$ cat src/rtl/single_clk_fwft_fifo.sv
// Single-clock first-word-fall-through FIFO. A block RAM with a registered read
// feeds a two-entry prefetch stage (output register plus skid) so the head word is always presented.
module single_clk_fwft_fifo #(
    parameter int DATA_WIDTH         = 8,
    parameter int ADDR_WIDTH         = 8,
    parameter int ALMOST_FULL_LEVEL  = 2**ADDR_WIDTH - 2,
    parameter int ALMOST_EMPTY_LEVEL = 2
) (
    input  logic                  clk,
    input  logic                  reset_n,
    input  logic                  sync_reset,
    input  logic                  write_enable,
    input  logic [DATA_WIDTH-1:0] data_in,
    input  logic                  read_enable,
    output logic [DATA_WIDTH-1:0] data_out,
    output logic                  data_valid,
    output logic [ADDR_WIDTH:0]   count,
    output logic                  full,
    output logic                  almost_full,
    output logic                  almost_empty,
    output logic                  overflow,
    output logic                  underflow
);

    localparam int DEPTH = 2**ADDR_WIDTH;
    localparam logic [ADDR_WIDTH:0]   DEPTH_C = DEPTH[ADDR_WIDTH:0];
    localparam logic [ADDR_WIDTH:0]   AF_LVL  = ALMOST_FULL_LEVEL[ADDR_WIDTH:0];
    localparam logic [ADDR_WIDTH:0]   AE_LVL  = ALMOST_EMPTY_LEVEL[ADDR_WIDTH:0];
    localparam logic [ADDR_WIDTH:0]   CNT_ONE = {{ADDR_WIDTH{1'b0}}, 1'b1};
    localparam logic [ADDR_WIDTH-1:0] PTR_ONE = {{(ADDR_WIDTH-1){1'b0}}, 1'b1};

    logic [DATA_WIDTH-1:0] mem_r [DEPTH];
    logic [ADDR_WIDTH-1:0] wr_ptr_r, rd_ptr_r;
    logic [DATA_WIDTH-1:0] ram_q_r, skid_d_r, out_d_r;
    logic                  ram_q_v_r, skid_v_r, out_v_r;
    logic [ADDR_WIDTH:0]   count_r;
    logic                  full_r, af_r, ae_r, ovf_r, unf_r;

    logic                  wr_acc_s, rd_acc_s, issue_s;
    logic [1:0]            pipe_cnt_s, pipe_after_pop_s;
    logic [ADDR_WIDTH:0]   ram_words_s, count_next_s;
    logic                  out_v_n_s, skid_v_n_s;
    logic [DATA_WIDTH-1:0] out_d_n_s, skid_d_n_s;
    logic                  full_n_s, af_n_s, ae_n_s;

    // Acceptance, RAM read issue and occupancy arithmetic
    always_comb begin
        wr_acc_s         = write_enable && !full_r && !sync_reset;
        rd_acc_s         = read_enable && out_v_r && !sync_reset;
        pipe_cnt_s       = {1'b0, out_v_r} + {1'b0, skid_v_r} + {1'b0, ram_q_v_r};
        pipe_after_pop_s = pipe_cnt_s - {1'b0, rd_acc_s};
        // Words still parked in RAM = accepted words minus those already in the prefetch path.
        ram_words_s      = count_r - {{(ADDR_WIDTH-1){1'b0}}, pipe_cnt_s};
        // A word read now lands next cycle, so out+skid must have a free slot even without a pop.
        issue_s          = !sync_reset && (ram_words_s != {(ADDR_WIDTH+1){1'b0}})
                           && (pipe_after_pop_s <= 2'd1);
        case ({wr_acc_s, rd_acc_s})
            2'b10:   count_next_s = count_r + CNT_ONE;
            2'b01:   count_next_s = count_r - CNT_ONE;
            default: count_next_s = count_r;
        endcase
        full_n_s = (count_next_s == DEPTH_C);
        af_n_s   = (count_next_s >= AF_LVL);
        ae_n_s   = (count_next_s <= AE_LVL);
    end

    // Prefetch stage steering: output register refills from skid first, then from RAM data
    always_comb begin
        out_v_n_s  = out_v_r;
        out_d_n_s  = out_d_r;
        skid_v_n_s = skid_v_r;
        skid_d_n_s = skid_d_r;
        if (!out_v_r || rd_acc_s) begin
            if (skid_v_r) begin
                out_v_n_s  = 1'b1;
                out_d_n_s  = skid_d_r;
                skid_v_n_s = ram_q_v_r;
                skid_d_n_s = ram_q_r;
            end else if (ram_q_v_r) begin
                out_v_n_s  = 1'b1;
                out_d_n_s  = ram_q_r;
            end else begin
                out_v_n_s  = 1'b0;
            end
        end else begin
            if (ram_q_v_r) begin
                skid_v_n_s = 1'b1;
                skid_d_n_s = ram_q_r;
            end else begin
                skid_v_n_s = skid_v_r;
            end
        end
    end

    // Storage array with registered read port; contents are never cleared
    always_ff @(posedge clk) begin
        if (wr_acc_s) begin
            mem_r[wr_ptr_r] <= data_in;
        end
        if (issue_s) begin
            ram_q_r <= mem_r[rd_ptr_r];
        end
    end

    // Pointers, prefetch state, occupancy and status flags
    always_ff @(posedge clk or negedge reset_n) begin
        if (!reset_n) begin
            wr_ptr_r  <= {ADDR_WIDTH{1'b0}};
            rd_ptr_r  <= {ADDR_WIDTH{1'b0}};
            ram_q_v_r <= 1'b0;
            skid_v_r  <= 1'b0;
            skid_d_r  <= {DATA_WIDTH{1'b0}};
            out_v_r   <= 1'b0;
            out_d_r   <= {DATA_WIDTH{1'b0}};
            count_r   <= {(ADDR_WIDTH+1){1'b0}};
            full_r    <= 1'b0;
            af_r      <= 1'b0;
            ae_r      <= 1'b1;
            ovf_r     <= 1'b0;
            unf_r     <= 1'b0;
        end else if (sync_reset) begin
            wr_ptr_r  <= {ADDR_WIDTH{1'b0}};
            rd_ptr_r  <= {ADDR_WIDTH{1'b0}};
            ram_q_v_r <= 1'b0;
            skid_v_r  <= 1'b0;
            skid_d_r  <= {DATA_WIDTH{1'b0}};
            out_v_r   <= 1'b0;
            out_d_r   <= {DATA_WIDTH{1'b0}};
            count_r   <= {(ADDR_WIDTH+1){1'b0}};
            full_r    <= 1'b0;
            af_r      <= 1'b0;
            ae_r      <= 1'b1;
            ovf_r     <= 1'b0;
            unf_r     <= 1'b0;
        end else begin
            if (wr_acc_s) begin
                wr_ptr_r <= wr_ptr_r + PTR_ONE;
            end
            if (issue_s) begin
                rd_ptr_r <= rd_ptr_r + PTR_ONE;
            end
            ram_q_v_r <= issue_s;
            skid_v_r  <= skid_v_n_s;
            skid_d_r  <= skid_d_n_s;
            out_v_r   <= out_v_n_s;
            out_d_r   <= out_d_n_s;
            count_r   <= count_next_s;
            full_r    <= full_n_s;
            af_r      <= af_n_s;
            ae_r      <= ae_n_s;
            ovf_r     <= write_enable && full_r;
            unf_r     <= read_enable && !out_v_r;
        end
    end

    assign data_out     = out_d_r;
    assign data_valid   = out_v_r;
    assign count        = count_r;
    assign full         = full_r;
    assign almost_full  = af_r;
    assign almost_empty = ae_r;
    assign overflow     = ovf_r;
    assign underflow    = unf_r;

endmodule

$ cat config.mk
export PLATFORM = asap7
export DESIGN_NAME = single_clk_fwft_fifo
export DESIGN_NICKNAME = d
export VERILOG_FILES = /design/src/rtl/single_clk_fwft_fifo.sv
export SDC_FILE = /design/constraint.sdc
export NUM_CORES = 2
export LEC_CHECK = 0
export BUFFER_PORTS_ARGS = -buffer_cell BUFx3_ASAP7_75t_R
export CAP_MARGIN = 10
export CORE_MARGIN = 2
export CORE_UTILIZATION = 25
export CORNER = TC
export DETAILED_ROUTE_END_ITERATION = 7
export SLEW_MARGIN = 20
export SYNTH_ARGS = -nofsm -noshare
export SYNTH_HDL_FRONTEND = slang
export SYNTH_SLANG_ARGS = --single-unit
$ cat constraint.sdc
# times in ps, capacitances in fF
create_clock -name clk -period 730 [get_ports clk]
set_clock_uncertainty 10 [all_clocks]
set_input_delay 36.5 -clock clk [delete_from_list [all_inputs] [get_ports clk]]
set_output_delay 36.5 -clock clk [all_outputs]
set_load 2 [all_outputs]
==> impl_metrics.toml <==
[run_status]
status = "completed"

[yosys]
synth_top_area_share_pct = 42.0
synthCells = 11519
synth-async-reset-ratio_pct = 2.33
synth_warnings = 1
synth_seq_cells = 2105
synth_flop_cell = "DFFHQNx1"
syn_area_um2 = 1430
ys_seq_area_share_pct = 43.3
ys_top_cells_by_area = "DFFHQNx1 (42%), AO21x1 (13%), NOR2x1 (13%)"
ys_types = 40
avgSynthCellArea_um2 = 0.124
yosys.area.top_type = "DFFHQNx1"

[cells_and_area]
fin_nets = 10862
multiInputGateArea_um2 = 685
register_area_um2 = 618
area_delta_synth_final_pct = 3.06
fillers = 24036
layout_common_cells = "AO21x1 (2,149), NOR2x1 (2,071), DFFHQNx1 (2,056)"
drive_above_1_share_pct = 16.0
antennaDiodeCount = 0
mostFrequentLayoutCell = "AO21x1"

[detailed_routing]
route.m4.wl_um = 2920
ant_nets = 0
wl_m3_um = 17200
drt_iter0_drc = 1958
vias = 96383
drcViolationCount = 0
post_drt_via_cell_ratio = 8.09
firstDrtPassIters = 6
m2_length_um = 14800
wl_per_cell_um = 2.99
routed_wl_um = 35600

[sta]
grt_setup_unrepaired = "no"
hold_ws_ps = 14.1
drv_slew = 0
finalCriticalPeriod_ps = 616
relSlewSlack_pct = 14.8
setup_viol = 0
final.setup.tns_ps = 0
finalCritPeriodShare_pct = 84.4
fmax_mhz = 1620
hold_viol = 0
worst_slew_pin_slew_ps = 273

[worst_setup_path]
crit_type = "register to register"
start_kind = "register"
path_max_fanout = 76
worstPathArrival_ps = 732
rrSetupSlack_ps = 114
crit_required_ps = 846
worstSetupEndpointType = "register"

[clock_tree]
numCtsBuffers = 117
path_clk_slew_ps = 19
htreeDepth = 3
tritoncts = "done"
clock_latency_ps = 133
clock-sinks = 2105
cts_buffer_depth = 4
root_buffer = "BUFx16f"

[global_routing]
overflow = 0
grt_pass1_vias = 80001
grt_pass1_wl_um = 50800
track_usage_pct = 6.43
grt_max_degree = 104

[power]
leakagePower_nw = 1430
irDropWorstVdd_uv = 3300
power.total_mw = 8.44
powerDensity_nw_per_um2 = 5730

[placed_design]
numPortBuffers = 35
hpwl_um = 21000
gp_congestion = 0.558

[floorplan]
core_um2 = 5690
rows = 279
die_x_um = 79.6
start_util_pct = 25.1
pin_count = 36
die_area_um2 = 6330
die_y_um = 79.6

[worst_hold_path]
holdCritPathClass = "input pin to register"

[run]
cap_violations = 0
flip-flops by register name, indices dropped and copies added, names as in the netlist:
signal and count:
underflow 1, count 9, data_valid 1, ram_q_v_r 1, rd_ptr_r 8, overflow 1
skid_v_r 1, data_out 8, ram_q_r 8, full 1, almost_full 1, mem_r 2048
skid_d_r 8, almost_empty 1, wr_ptr_r 8
timing repair:
item / in CTS / in global routing
endpoints found under the hold margin: 742 / 0
hold buffers: 65 / 0
setup buffers: 0 / 0
final cells by class:
class / count / share of cell area [%]
Multi-Input combinational cell: 7331 / 46.5
Sequential cell: 2105 / 42.0
Clock buffer: 180 / 4.19
Inverter: 972 / 2.91
Timing Repair Buffer: 271 / 2.08
Tap cell: 979 / 1.94
Clock inverter: 29 / 0.233
Tie cell: 49 / 0.146
critical path, cell delays in order, from the launching register on:
cell	delay, ps
DFFASRHQNx1	117
BUFx3	52
BUFx10	33
BUFx24	45
OA211x2	83
OR3x1	33
AO33x2	49
OR2x2	28
OA211x2	33
AO32x1	35
AO31x2	23
synthesized netlist by cell type, drive strengths merged (11+ instances only):
library cell and n:
DFFASRHQN 49, OA211 938, AOI21 12, DFFHQN 2056
AND4 18, OAI21 16, AO21 2149, XNOR2 20
INV 972, OA21 42, AND3 246, OR4 98
AO32 11, AO22 11, OR2 11, AO221 26
AND2 150, AO33 57, NOR2 2071, OR3 234
OA33 32, NAND2 1131, OR5 35, BUF 1110
metrics by stage:
stage / cell area [um^2] / utilization [%] / setup slack (ps) / std cells
after detailed placement: 1400 / 24.6 / 143 / 11637
final: 1470 / 25.9 / 114 / 11916
after global routing: 1470 / 25.9 / 105 / 11916
after global placement: 1400 / 24.6 / 144 / 11636
after CTS: 1470 / 25.8 / 146 / 11911
after floorplan: 1430 / - / 222 / 11567
per-layer routing:
layer  GRT usage [%]  share of wire, %
M4              1.04               8.2
M2              15.9                42
M5             0.835               1.9
M7                 0                 0
M3              13.2                48
M6                 0                 0
where the power goes:
part           switching, mW  internal [mW]  leakage (nW)
Combinational           1.07          0.708           887
Sequential            0.0484           3.45           443
Clock                   1.26           1.90           102
path summary, 6_finish.rpt:
kind / endpoint / startpoint / cells after the start
worst max-delay path: ram_q_r[2] / rd_ptr_r[0] / 10
worst min-delay path: mem_r[140][6] / data_in[6] / 6
worst max register to register: ram_q_r[2] / rd_ptr_r[0] / 10
worst min register to register: skid_d_r[2] / skid_d_r[2] / 1
max in group asynchronous: data_out[4] / reset_n / 8
min in group asynchronous: data_out[2] / reset_n / 7
kinds of logic (layout without fill, tap and decap cells):
logic type	count (synthesis)	after routing	share of synthesized area, %
other	1	49	0.00306
adders and majority gates	3	3	0.0378
buffers and inverters	2082	1452	8.78
AOI/OAI and AO/OA	3308	3308	22.9
DFF	2105	2105	43.3
and+or+nand+nor	4000	4000	24.8
xor gates and xnor gates	20	20	0.225
(Power assumes the default switching activity.)
